<file path="config.mk">
export PLATFORM = asap7
export DESIGN_NAME = serial_adder
export DESIGN_NICKNAME = d
export VERILOG_FILES = /design/src/rtl/serial_adder.sv
export SDC_FILE = /design/constraint.sdc
export NUM_CORES = 1
export LEC_CHECK = 0
export BUFFER_PORTS_ARGS = -buffer_cell BUFx2_ASAP7_75t_R
export CORE_MARGIN = 1
export CORE_UTILIZATION = 60
export CORNER = WC
export CTS_BUF_LIST = BUFx4_ASAP7_75t_R
export DETAILED_ROUTE_END_ITERATION = 7
export PLACE_DENSITY = 0.86
export SYNTH_ARGS = -nofsm -noshare
export SYNTH_HDL_FRONTEND = slang
export SYNTH_SLANG_ARGS = --single-unit
export TNS_END_PERCENT = 30
</file>
<file path="constraint.sdc">
# times in ps, capacitances in fF
create_clock -name i_CLK -period 459 [get_ports i_CLK]
set_input_delay 91.8 -clock i_CLK [delete_from_list [all_inputs] [get_ports i_CLK]]
set_output_delay 91.8 -clock i_CLK [all_outputs]
set_load 1 [all_outputs]
</file>
<file path="src/rtl/serial_adder.sv">
// rtl/serial_adder.sv - bit-serial adder, LSB first, WIDTH run cycles per operand pair
module serial_adder #(
  parameter int WIDTH = 8
) (
  input  logic             i_CLK,
  input  logic             i_RST_N,
  input  logic             i_VALID,
  output logic             o_READY,
  input  logic [WIDTH-1:0] i_A,
  input  logic [WIDTH-1:0] i_B,
  input  logic             i_CIN,
  output logic             o_BIT_VALID,
  output logic             o_SUM_BIT,
  output logic [WIDTH-1:0] o_SUM,
  output logic             o_COUT,
  output logic             o_DONE
);

  localparam int CW = (WIDTH > 2) ? $clog2(WIDTH) : 1;
  localparam logic [CW-1:0] LAST = CW'(WIDTH - 1);

  typedef enum logic [1:0] {S_IDLE, S_RUN, S_DONE} state_t;

  state_t           state_q, state_d;
  logic [WIDTH-1:0] a_q, a_d;
  logic [WIDTH-1:0] b_q, b_d;
  logic [WIDTH-1:0] sum_q, sum_d;
  logic             c_q, c_d;
  logic [CW-1:0]    cnt_q, cnt_d;

  logic ha1_s, ha1_c, ha2_s, ha2_c, fa_c;

  // full adder built from two half adders and an OR for the carry
  always_comb begin
    ha1_s = a_q[0] ^ b_q[0];
    ha1_c = a_q[0] & b_q[0];
    ha2_s = ha1_s ^ c_q;
    ha2_c = ha1_s & c_q;
    fa_c  = ha1_c | ha2_c;
  end

  always_comb begin
    state_d = state_q;
    a_d     = a_q;
    b_d     = b_q;
    c_d     = c_q;
    cnt_d   = cnt_q;
    sum_d   = sum_q;
    case (state_q)
      S_IDLE: begin
        if (i_VALID) begin
          state_d = S_RUN;
          a_d     = i_A;
          b_d     = i_B;
          c_d     = i_CIN;
          cnt_d   = '0;
          sum_d   = '0;
        end
      end
      S_RUN: begin
        a_d   = a_q >> 1;
        b_d   = b_q >> 1;
        c_d   = fa_c;
        sum_d = {ha2_s, sum_q[WIDTH-1:1]};
        cnt_d = cnt_q + CW'(1);
        if (cnt_q == LAST) begin
          state_d = S_DONE;
        end
      end
      S_DONE:  state_d = S_IDLE;
      default: state_d = S_IDLE;
    endcase
  end

  always_ff @(posedge i_CLK or negedge i_RST_N) begin
    if (!i_RST_N) begin
      state_q <= S_IDLE;
      a_q     <= '0;
      b_q     <= '0;
      c_q     <= 1'b0;
      cnt_q   <= '0;
      sum_q   <= '0;
    end else begin
      state_q <= state_d;
      a_q     <= a_d;
      b_q     <= b_d;
      c_q     <= c_d;
      cnt_q   <= cnt_d;
      sum_q   <= sum_d;
    end
  end

  // sum and carry registers double as the held result once the run completes
  assign o_READY     = (state_q == S_IDLE);
  assign o_BIT_VALID = (state_q == S_RUN);
  assign o_SUM_BIT   = o_BIT_VALID & ha2_s;
  assign o_DONE      = (state_q == S_DONE);
  assign o_SUM       = sum_q;
  assign o_COUT      = c_q;

endmodule

</file>
Word-level counts from Yosys, hierarchy flattened
Cells that the tools add are included.
Widths: inputs -> output; s select.
{ "word_totals": {"reg_bits": 30, "out_inout_bits": 13, "word_cells": 35} }
{ "classes": {"n_addsub": 1, "n_eq_ne": 5, "muxes": 13, "bitwise": 6, "n_reduce_logical": 4} }
{ "op_table": {"columns": ["op", "n"], "rows": [
  ["$pmux 8 s2", 3],
  ["$mux 8", 3],
  ["$pmux 3 s2", 1],
  ["$mux 2", 2],
  ["$pmux 2 s2", 1],
  ["$reduce_and 2->1", 2],
  ["$add 3x1->3 const B", 1],
  ["$and 1x1->1", 3],
  ["$eq 3x3->1 const B", 1],
  ["$mux 3", 1],
  ["$eq 2x1->1 const B", 1],
  ["$eq 2x2->1 const B", 1],
  ["$logic_not 2->1", 1],
  ["$ne 2x1->1 const B", 1],
  ["$ne 2x2->1 const B", 1],
  ["$pmux 1 s2", 1],
  ["$reduce_bool 2->1", 1],
  ["$xor 1x1->1", 2],
  ["$mux 1", 1],
  ["$or 1x1->1", 1]
]} }

Logic depth before layout (Yosys ltp)
Gate-level depths: netlist (run 1).
{ "depth": {"ltp_word": 4, "ltp_mapped": 5} }

Worst setup path after synthesis (run 1)
OpenSTA, ideal clock, no wires.
{ "synth_path": {"path_type": "register to output", "startpoint": "register c_q (netlist: o_COUT)", "endpoint": "output o_SUM_BIT", "arrival_ps": 265.1, "required_ps": 367.2, "path_slack_ps": 102.1, "stages_incl_launch_ff": 4, "n_path_buf": 0, "path_cell_list": "DFFASRHQNx1 > INVx1 > FAx1 > NOR2x1"} }
{ "synth_via": {"elab_chain_cells": 2} }
{ "synth_lines": {"columns": ["item", "line_no", "rtl"], "rows": [
  ["from (decl)", "28", "logic c_q, c_d;"],
  ["from (signal assigned)", "80", "c_q <= 1'b0;"],
  ["from (signal assigned)", "87", "c_q <= c_d;"],
  ["$xor 1x1->1", "37", "ha2_s = ha1_s ^ c_q;"],
  ["$and 1x1->1", "96", "assign o_SUM_BIT = o_BIT_VALID & ha2_s;"],
  ["to (decl)", "13", "output logic o_SUM_BIT,"]
]} }
No other way between the ends.

Worst setup path after layout (run 1)
Same ends and word-level chain as after synthesis.

==> impl_metrics.env, run 1 <==
export IMPL_area_growth_pct=22.0
export IMPL_yosys_warnings=1
export IMPL_endpoint_kind="output pin"
export IMPL_final_area_um2=28.0
export IMPL_irDropWorstVdd_v=0.00341
export IMPL_final_nets=234
export IMPL_rows=22
export IMPL_place_area_um2=27.0
export IMPL_cts_tree="built"
export IMPL_cp_num_buf_inv=2
export IMPL_drc=0
export IMPL_layout_common_cells="BUFx2, DFFASRHQNx1, TIEHIx1"
export IMPL_die_y_um=8.19
export IMPL_clockPowerShare=0.133
export IMPL_pwr_share_seq=0.396
export IMPL_routed_wl_um=436
export IMPL_grt_pass1_wl_um=727
export IMPL_hold_path_class="input port to asynchronous set/reset pin"
export IMPL_dr_pass1_iters=3
export IMPL_yosysSeqAreaShare=0.495
export IMPL_drive_gt1_frac=0.318
export IMPL_drt_iter0_drc=24
export IMPL_yosys_area_share_simple=0.0921
export IMPL_grt_use_total=0.0857
export IMPL_synth_xor_area_frac=0
export IMPL_p_int_w=0.000172
export IMPL_die_area_um2=67.0
export IMPL_slowest_delay_ps=106
export IMPL_io_pins=33
export IMPL_cts_path_max_buffers=2
export IMPL_worst_path_max_fanout=2
export IMPL_synth_comb_area_leader="compound AO/OA/AOI/OAI gates"
export IMPL_finalSetupTns_ps=0
export IMPL_m3_length_um=228
export IMPL_max_freq_mhz=2230
export IMPL_p_leak_nw=238
export IMPL_final_common_cell="BUFx2"
export IMPL_cts_buffers=5
export IMPL_slew_headroom=0.379
export IMPL_fin_crit_ps=448
export IMPL_clkLatencyLatePin_ps=76
export IMPL_setup_viol=0
export IMPL_status="finished, final reports clean"
export IMPL_core_area_um2=36.6
export IMPL_path_class="flip-flop to output pin"
export IMPL_finalNonFillerCells=258
export IMPL_path_clk_slew_ps=30
export IMPL_switching_share=0.382
export IMPL_worst_pin_slew_ps=199
export IMPL_pwr_share_comb=0.470
export IMPL_htreeDepth=2
export IMPL_hpwl_um=311
export IMPL_grt_max_degree=31
export IMPL_num_antenna_cells=0
export IMPL_drt_m2_wl_um=134
export IMPL_power_w=0.000278
export IMPL_p_sw_w=0.000106
export IMPL_synth_compound_area_share=0.292
export IMPL_synth_area_um2=23.0
export IMPL_place_congestion=0.474
export IMPL_via_per_inst=6.44
export IMPL_portBuffers=32
export IMPL_min_period_over_period=0.976
export IMPL_final_max_slew_viol_count=0
export IMPL_finalClockSkew_ps=4.31
export IMPL_wl_per_cell_um=1.69
export IMPL_hold_viol=0
export IMPL_synth_fa_ha_area_frac=0.00889
export IMPL_die_width_um=8.19
export IMPL_grt_pass1_vias=1685
export IMPL_postSynthCellCount=149
export IMPL_clockRootBuffer="BUFx4"
export IMPL_wl_m4_um=46
export IMPL_hold_buffers=0
export IMPL_crit_path_top_delay_cell="DFFASRHQNx1"
export IMPL_final_antenna_net_count=0
export IMPL_initial_core_util=0.628
export IMPL_required_ps=367
export IMPL_placedCellCount=247
export IMPL_cp_arrival_ps=356
export IMPL_vias=1662
export IMPL_start_kind="flip-flop"
export IMPL_powerDensity_mw_per_mm2=9920
export IMPL_grt_overflow=0
export IMPL_cts_sinks=30
export IMPL_crit_chain="INVx2, FAx1, NOR2x1, BUFx2"
export IMPL_yosysUniqueCellTypes=24
export IMPL_cpLargestDelayFamily="flip-flops"
export IMPL_max_cap_violations=0
export IMPL_synth_seq_cells=30
export IMPL_avgSynthCellArea_um2=0.154
## area by class of cell
cell class                 count  area [um^2]
timing repair buffer          39         2.84
fill                         191         8.56
clock buffer                   5        0.510
tap                           44         1.28
inverter                      30         1.43
sequential                    30         11.4
tie                           30         1.31
clock inverter                 3        0.175
multi-input combinational     77         9.08
## cells in the mapped netlist
cell type | number | area share
DFFASRHQNx1 | 30 | 0.50
INVx1 | 27 | 0.051
AO22x1 | 14 | 0.080
OAI22x1 | 11 | 0.070
AND3x1 | 9 | 0.034
AO221x1 | 8 | 0.051
OA21x2 | 6 | 0.027
OR3x1 | 6 | 0.023
AO21x1 | 5 | 0.019
BUFx2 | 5 | 0.016
BUFx6f | 4 | 0.025
OA22x2 | 4 | 0.025
AND2x2 | 3 | 0.011
NOR2x1 | 3 | 0.011
OAI21x1 | 3 | 0.015
INVx2 | 2 | 0.0051
NAND2x1 | 2 | 0.0076
AOI21x1 | 1 | 0.0051
BUFx3 | 1 | 0.0038
BUFx4f | 1 | 0.0051
FAx1 | 1 | 0.0089
INVx3 | 1 | 0.0032
OR4x1 | 1 | 0.0044
TIEHIx1 | 1 | 0.0019
## final timing paths
kind / from / end / slack, ps / depth (start not counted)
min in group i_CLK: i_A[2] / a_q[2] / 66 / 4
worst max register to register: state_q[0] / o_COUT / 100 / 5
worst min-delay path: i_RST_N / b_q[5] / 50 / 1
worst max-delay path: o_COUT / o_SUM_BIT / 11 / 4
max in group asynchronous: i_RST_N / o_SUM[5] / 367 / 1
worst min register to register: o_SUM[0] / o_SUM[0] / 86 / 1
## logic make-up (layout without fill, tap and decap cells)
logic type | count (synthesis) | after routing
AOI/OAI and AO/OA | 52 | 52
adders and majority gates | 1 | 1
and+or+nand+nor | 24 | 24
buffers and inverters | 41 | 77
other | 1 | 30
DFF | 30 | 30
## flip-flops by register name, indices dropped and copies added (netlist names)
register,flops
a_q,8
state_q,2
o_COUT,1
b_q,8
o_SUM,8
cnt_q,3
## stage by stage
step	util	hold slack (ps)	worst slack [ps]
floorplan	-	63.6	102
global placement	0.738	83.9	69.9
detailed placement	0.738	86.4	63.1
CTS	0.760	51.4	4.34
global route	0.766	51.8	-5.01
finish	0.766	50.1	11.0
## routing by layer
metal,part of all wire,vias to the layer above,global-route usage
M4,0.11,33,0.0283
M2,0.31,890,0.173
M1,-,614,-
M3,0.52,125,0.178
M5,0.057,0,0.0425
M7,0,-,0
M6,0,0,0
## power by group through the flow
stage / combinational, W / clock [W] / sequential (W)
after floorplan: 0.000108 / 0 / 0.000106
after global placement: 0.000121 / 0 / 0.000110
after detailed placement: 0.000124 / 0 / 0.000111
after CTS: 0.000127 / 0.0000375 / 0.000110
after global routing: 0.000137 / 0.0000395 / 0.000112
final: 0.000131 / 0.0000371 / 0.000110
## timing repair
action                     CTS  global route
resized for setup            2             3
setup endpoints to repair    2             1
setup buffers                1             2
pin swaps                    1             2
(Power assumes the default switching activity.)
==> run 2, diff against run 1 <==
PLACE_DENSITY = unset   (was 0.86)
PLACE_DENSITY_LB_ADDON = 0.08   (was unset)
==> run 2 against run 1 <==
Effect of this change: critical endpoint unchanged; sequential share of layout area down 0.19 points; hold slack got worse by 2.4 ps; die area did not move.
==> impl_metrics.env, run 2 (synthesized netlist as in run 1, its figures left out) <==
export IMPL_switching_share=0.378
export IMPL_p_sw_w=0.000104
export IMPL_clockRootBuffer="BUFx4"
export IMPL_die_y_um=8.19
export IMPL_rsz0062_at_grt="true"
export IMPL_status="finished, final reports clean"
export IMPL_required_ps=367
export IMPL_max_cap_violations=0
export IMPL_layout_common_cells="BUFx2, DFFASRHQNx1, TIEHIx1"
export IMPL_worst_path_max_fanout=3
export IMPL_fill_cells=197
export IMPL_grt_overflow=0
export IMPL_holdWs_ps=47.7
export IMPL_via_per_inst=6.44
export IMPL_initial_core_util=0.628
export IMPL_core_area_um2=36.6
export IMPL_final_common_cell="BUFx2"
export IMPL_htreeDepth=2
export IMPL_p_int_w=0.000171
export IMPL_cp_arrival_ps=360
export IMPL_worst_pin_slew_ps=201
export IMPL_setup_viol=0
export IMPL_drive_gt1_frac=0.316
export IMPL_hpwl_um=295
export IMPL_fin_crit_ps=451
export IMPL_drc=0
export IMPL_pwr_share_seq=0.394
export IMPL_grt_use_total=0.0817
export IMPL_path_clk_slew_ps=29
export IMPL_die_width_um=8.19
export IMPL_timing_final_ws_setup_ps=7.50
export IMPL_slew_headroom=0.371
export IMPL_dr_pass1_iters=4
export IMPL_endpoint_kind="output pin"
export IMPL_final_antenna_net_count=0
export IMPL_finalClockSkew_ps=4.42
export IMPL_wl_per_cell_um=1.60
export IMPL_powerDensity_mw_per_mm2=9790
export IMPL_die_area_um2=67.0
export IMPL_io_pins=33
export IMPL_max_freq_mhz=2210
export IMPL_hold_viol=0
export IMPL_cts_path_max_buffers=2
export IMPL_clockPowerShare=0.134
export IMPL_cts_buffers=5
export IMPL_cts_tree="built"
export IMPL_grt_max_degree=31
export IMPL_drt_iter0_drc=33
export IMPL_final_max_slew_viol_count=0
export IMPL_start_kind="flip-flop"
export IMPL_hold_path_class="input port to asynchronous set/reset pin"
export IMPL_portBuffers=32
export IMPL_grt_pass1_wl_um=689
export IMPL_rows=22
export IMPL_cts_sinks=30
export IMPL_place_congestion=0.481
export IMPL_clkLatencyLatePin_ps=78
export IMPL_num_antenna_cells=0
export IMPL_vias=1669
export IMPL_path_class="flip-flop to output pin"
export IMPL_irDropWorstVdd_v=0.00388
export IMPL_min_period_over_period=0.984
export IMPL_grt_pass1_vias=1527
export IMPL_hold_buffers=0
export IMPL_routed_wl_um=414
export IMPL_place_ws_ps=60.1
export IMPL_final_nets=235
export IMPL_p_leak_nw=241
export IMPL_area_growth_pct=22.5
export IMPL_power_w=0.000275
export IMPL_pwr_share_comb=0.471
## run 2: cell count changes in the layout (fill, tap and decap cells not counted), sizes merged
cell,change
BUF,+1
## run 2: power groups by stage
| stage | combinational, W | clock [W] | sequential (W) |
|---|---|---|---|
| after global placement | 0.000121 | 0 | 0.000110 |
| after detailed placement | 0.000123 | 0 | 0.000111 |
| after CTS | 0.000126 | 0.0000376 | 0.000110 |
| final | 0.000130 | 0.0000370 | 0.000109 |
| after global routing | 0.000136 | 0.0000400 | 0.000110 |
| after floorplan | 0.000108 | 0 | 0.000106 |
## run 2: repair_timing
action | 4_1_cts | 5_1_grt
setup buffers | 1 | 3
endpoints found under the hold margin | 0 | 0
resized for setup | 2 | 2
setup endpoints to repair | 2 | 3
pin swaps | 1 | 1
## run 2: worst paths after layout
kind	startpoint	endpoint	slack (ps)	cells after the start
worst max-delay path	o_COUT	o_SUM_BIT	8	4
worst min-delay path	i_RST_N	b_q[1]	48	1
worst min register to register	o_SUM[0]	o_SUM[0]	84	1
worst max register to register	state_q[0]	o_COUT	109	5
min in group i_CLK	i_A[2]	a_q[2]	66	4
max in group asynchronous	i_RST_N	o_SUM[0]	366	1
## run 2: stage by stage
step	utilization	std cells	setup TNS, ps	cell area [um^2]
global placement	0.738	247	0	27.0
detailed placement	0.738	247	0	27.0
finish	0.770	259	0	28.1
CTS	0.760	256	-0.0306	27.8
global route	0.770	259	-4.69	28.1
floorplan	-	178	0	24.2
## run 2: worst max-delay path, stage by stage (launching register included)
cell	delay, ps
DFFASRHQNx1	100
INVx2	27
FAx1	84
NOR2x1	34
BUFx2	36
## run 2: area by class of cell
| class | instances | area [um^2] | area share |
|---|---|---|---|
| repair buffers | 40 | 2.99 | 0.106 |
| clock inverters | 3 | 0.175 | 0.00622 |
| flip-flops and latches | 30 | 11.4 | 0.404 |
| well taps | 44 | 1.28 | 0.0456 |
| tie cells | 30 | 1.31 | 0.0466 |
| inverters | 30 | 1.41 | 0.0503 |
| multi-input cells | 77 | 9.08 | 0.323 |
| clock buffers | 5 | 0.510 | 0.0181 |
## run 2: routing by layer
metal,up-vias,wire length (um),global-route usage
M7,-,0,0
M6,0,0,0
M5,0,23,0.0374
M4,26,47,0.0350
M3,130,200,0.153
M2,897,142,0.181
M1,616,-,-
==> run 3, diff against run 2 <==
CORE_ASPECT_RATIO = 1.75   (was unset)
==> run 3 against run 2 <==
Effect of this change: combinational power is essentially flat; worst setup slack lost 3.1 ps; critical path type unchanged; utilization shrank 1.5 points; sequential share of layout area shrank 0.35 points; non-clock buffer count shrank 2; clock power grew 1%; register-to-register slack lost 5 ps.
==> impl_metrics.env, run 3 (synthesized netlist as in run 1, its figures left out) <==
export IMPL_grt_max_degree=31
export IMPL_final_common_cell="BUFx2"
export IMPL_p_sw_w=0.000106
export IMPL_max_freq_mhz=2200
export IMPL_path_clk_slew_ps=29
export IMPL_area_growth_pct=23.6
export IMPL_dr_pass1_iters=4
export IMPL_grt_overflow=0
export IMPL_vias=1641
export IMPL_crit_path_top_delay_cell="DFFASRHQNx1"
export IMPL_p_int_w=0.000170
export IMPL_cts_sinks=30
export IMPL_fin_crit_ps=455
export IMPL_rows=30
export IMPL_layout_common_cells="BUFx2, DFFASRHQNx1, TIEHIx1"
export IMPL_grt_pass1_vias=1611
export IMPL_pwr_share_seq=0.397
export IMPL_slowest_delay_ps=103
export IMPL_die_area_um2=68.0
export IMPL_finalNonFillerCells=273
export IMPL_cts_tree="built"
export IMPL_wl_per_cell_um=1.61
export IMPL_status="finished, final reports clean"
export IMPL_cpLargestDelayFamily="flip-flops"
export IMPL_rrSetupSlack_ps=103
export IMPL_drt_iter0_drc=83
export IMPL_core_area_um2=37.6
export IMPL_drc=0
export IMPL_num_antenna_cells=0
export IMPL_final_antenna_net_count=0
export IMPL_max_cap_violations=0
export IMPL_die_width_um=6.68
export IMPL_finish_utilization=0.755
export IMPL_start_kind="flip-flop"
export IMPL_crit_chain="INVx2, FAx1, NOR2x1, BUFx3"
export IMPL_portBuffers=32
export IMPL_timing_rr_end="b_q[0]"
export IMPL_die_y_um=10.2
export IMPL_rr_worst_depth=3
export IMPL_grt_use_total=0.0859
export IMPL_path_class="flip-flop to output pin"
export IMPL_switching_share=0.384
export IMPL_hpwl_um=326
export IMPL_drive_gt1_frac=0.305
export IMPL_holdWs_ps=46.4
export IMPL_slew_headroom=0.379
export IMPL_routed_wl_um=439
export IMPL_cp_num_buf_inv=2
export IMPL_final_max_slew_viol_count=0
export IMPL_clockPowerShare=0.135
export IMPL_via_per_inst=6.01
export IMPL_clkLatencyLatePin_ps=78
export IMPL_finalClockSkew_ps=4.98
export IMPL_worst_path_max_fanout=3
export IMPL_cp_arrival_ps=363
export IMPL_grt_pass1_wl_um=721
export IMPL_power_w=0.000277
export IMPL_powerDensity_mw_per_mm2=9750
export IMPL_setup_viol=0
export IMPL_initial_core_util=0.610
export IMPL_place_area_um2=27.5
export IMPL_final_nets=233
export IMPL_min_period_over_period=0.990
export IMPL_endpoint_kind="output pin"
export IMPL_placedCellCount=263
export IMPL_place_congestion=0.533
export IMPL_htreeDepth=2
export IMPL_path_depth=4
export IMPL_required_ps=367
export IMPL_cts_path_max_buffers=2
export IMPL_cts_buffers=5
export IMPL_hold_path_class="input port to asynchronous set/reset pin"
export IMPL_irDropWorstVdd_v=0.00419
export IMPL_io_pins=33
export IMPL_p_leak_nw=235
export IMPL_rsz0062_at_grt="true"
export IMPL_final_area_um2=28.4
export IMPL_clockRootBuffer="BUFx4"
export IMPL_hold_viol=0
export IMPL_pwr_share_comb=0.467
export IMPL_fill_cells=200
export IMPL_worst_pin_slew_ps=199
export IMPL_r2r_start="state_q[1]"
export IMPL_crit_end="o_SUM_BIT"
export IMPL_crit_start="o_COUT"
run 3: cell types whose count changed in the layout (fill, tap and decap cells not counted):
| cell | previous run | this run |
|---|---|---|
| BUFx2 | 39 | 37 |
| BUFx3 | 0 | 1 |
| INVx1 | 24 | 25 |
| BUFx6f | 1 | 0 |
| INVx2 | 8 | 7 |
run 3: metrics by stage:
step                setup WS (ps)  setup TNS [ps]
global placement             64.3               0
detailed placement           55.4               0
finish                       4.43               0
floorplan                     102               0
CTS                         0.495               0
global route                -11.0           -11.0
run 3: layout make-up:
| cell class | instances | area, um^2 | share of cell area |
|---|---|---|---|
| well taps | 60 | 1.75 | 0.0616 |
| clock buffers | 5 | 0.510 | 0.0180 |
| clock inverters | 3 | 0.175 | 0.00616 |
| flip-flops and latches | 30 | 11.4 | 0.401 |
| multi-input cells | 77 | 9.08 | 0.320 |
| inverters | 30 | 1.40 | 0.0493 |
| repair buffers | 38 | 2.78 | 0.0981 |
| tie cells | 30 | 1.31 | 0.0462 |
run 3: worst reg2reg max path, stage delays in order, from the launching register on:
cell,delay (ps)
DFFASRHQNx1,141
INVx1,55
BUFx2,70
AO221x1,60
run 3: layer usage:
metal | track usage | vias to the layer above | wire length, um | share of wire
M1 | - | 612 | - | -
M2 | 0.161 | 875 | 124 | 0.28
M3 | 0.186 | 128 | 244 | 0.56
M4 | 0.0301 | 26 | 43 | 0.098
M5 | 0.0417 | 0 | 27 | 0.062
M6 | 0 | 0 | 0 | 0
M7 | 0 | - | 0 | 0
run 3: timing repair:
item / 4_1_cts / 5_1_grt
setup buffers: 2 / 0
pin swaps: 1 / 2
gates resized for setup: 3 / 1
setup endpoints to repair: 1 / 1
hold buffers: 0 / 0
run 3: power by group through the flow:
stage	registers, W	logic (W)	clock network (W)
2_1_floorplan	0.000106	0.000108	0
3_3_place_gp	0.000110	0.000121	0
3_5_place_dp	0.000111	0.000124	0
4_1_cts	0.000110	0.000128	0.0000380
5_1_grt	0.000112	0.000135	0.0000398
6_report	0.000110	0.000129	0.0000375
run 3: worst min path at each step:
stage	start	to	slack (ps)	cells after the start
floorplan	i_RST_N	a_q[0]	64	0
global placement	o_SUM[0]	o_SUM[0]	84	1
detailed placement	o_SUM[0]	o_SUM[0]	90	1
CTS	i_RST_N	b_q[5]	48	1
global route	i_RST_N	b_q[5]	49	1
finish	i_RST_N	a_q[7]	46	1
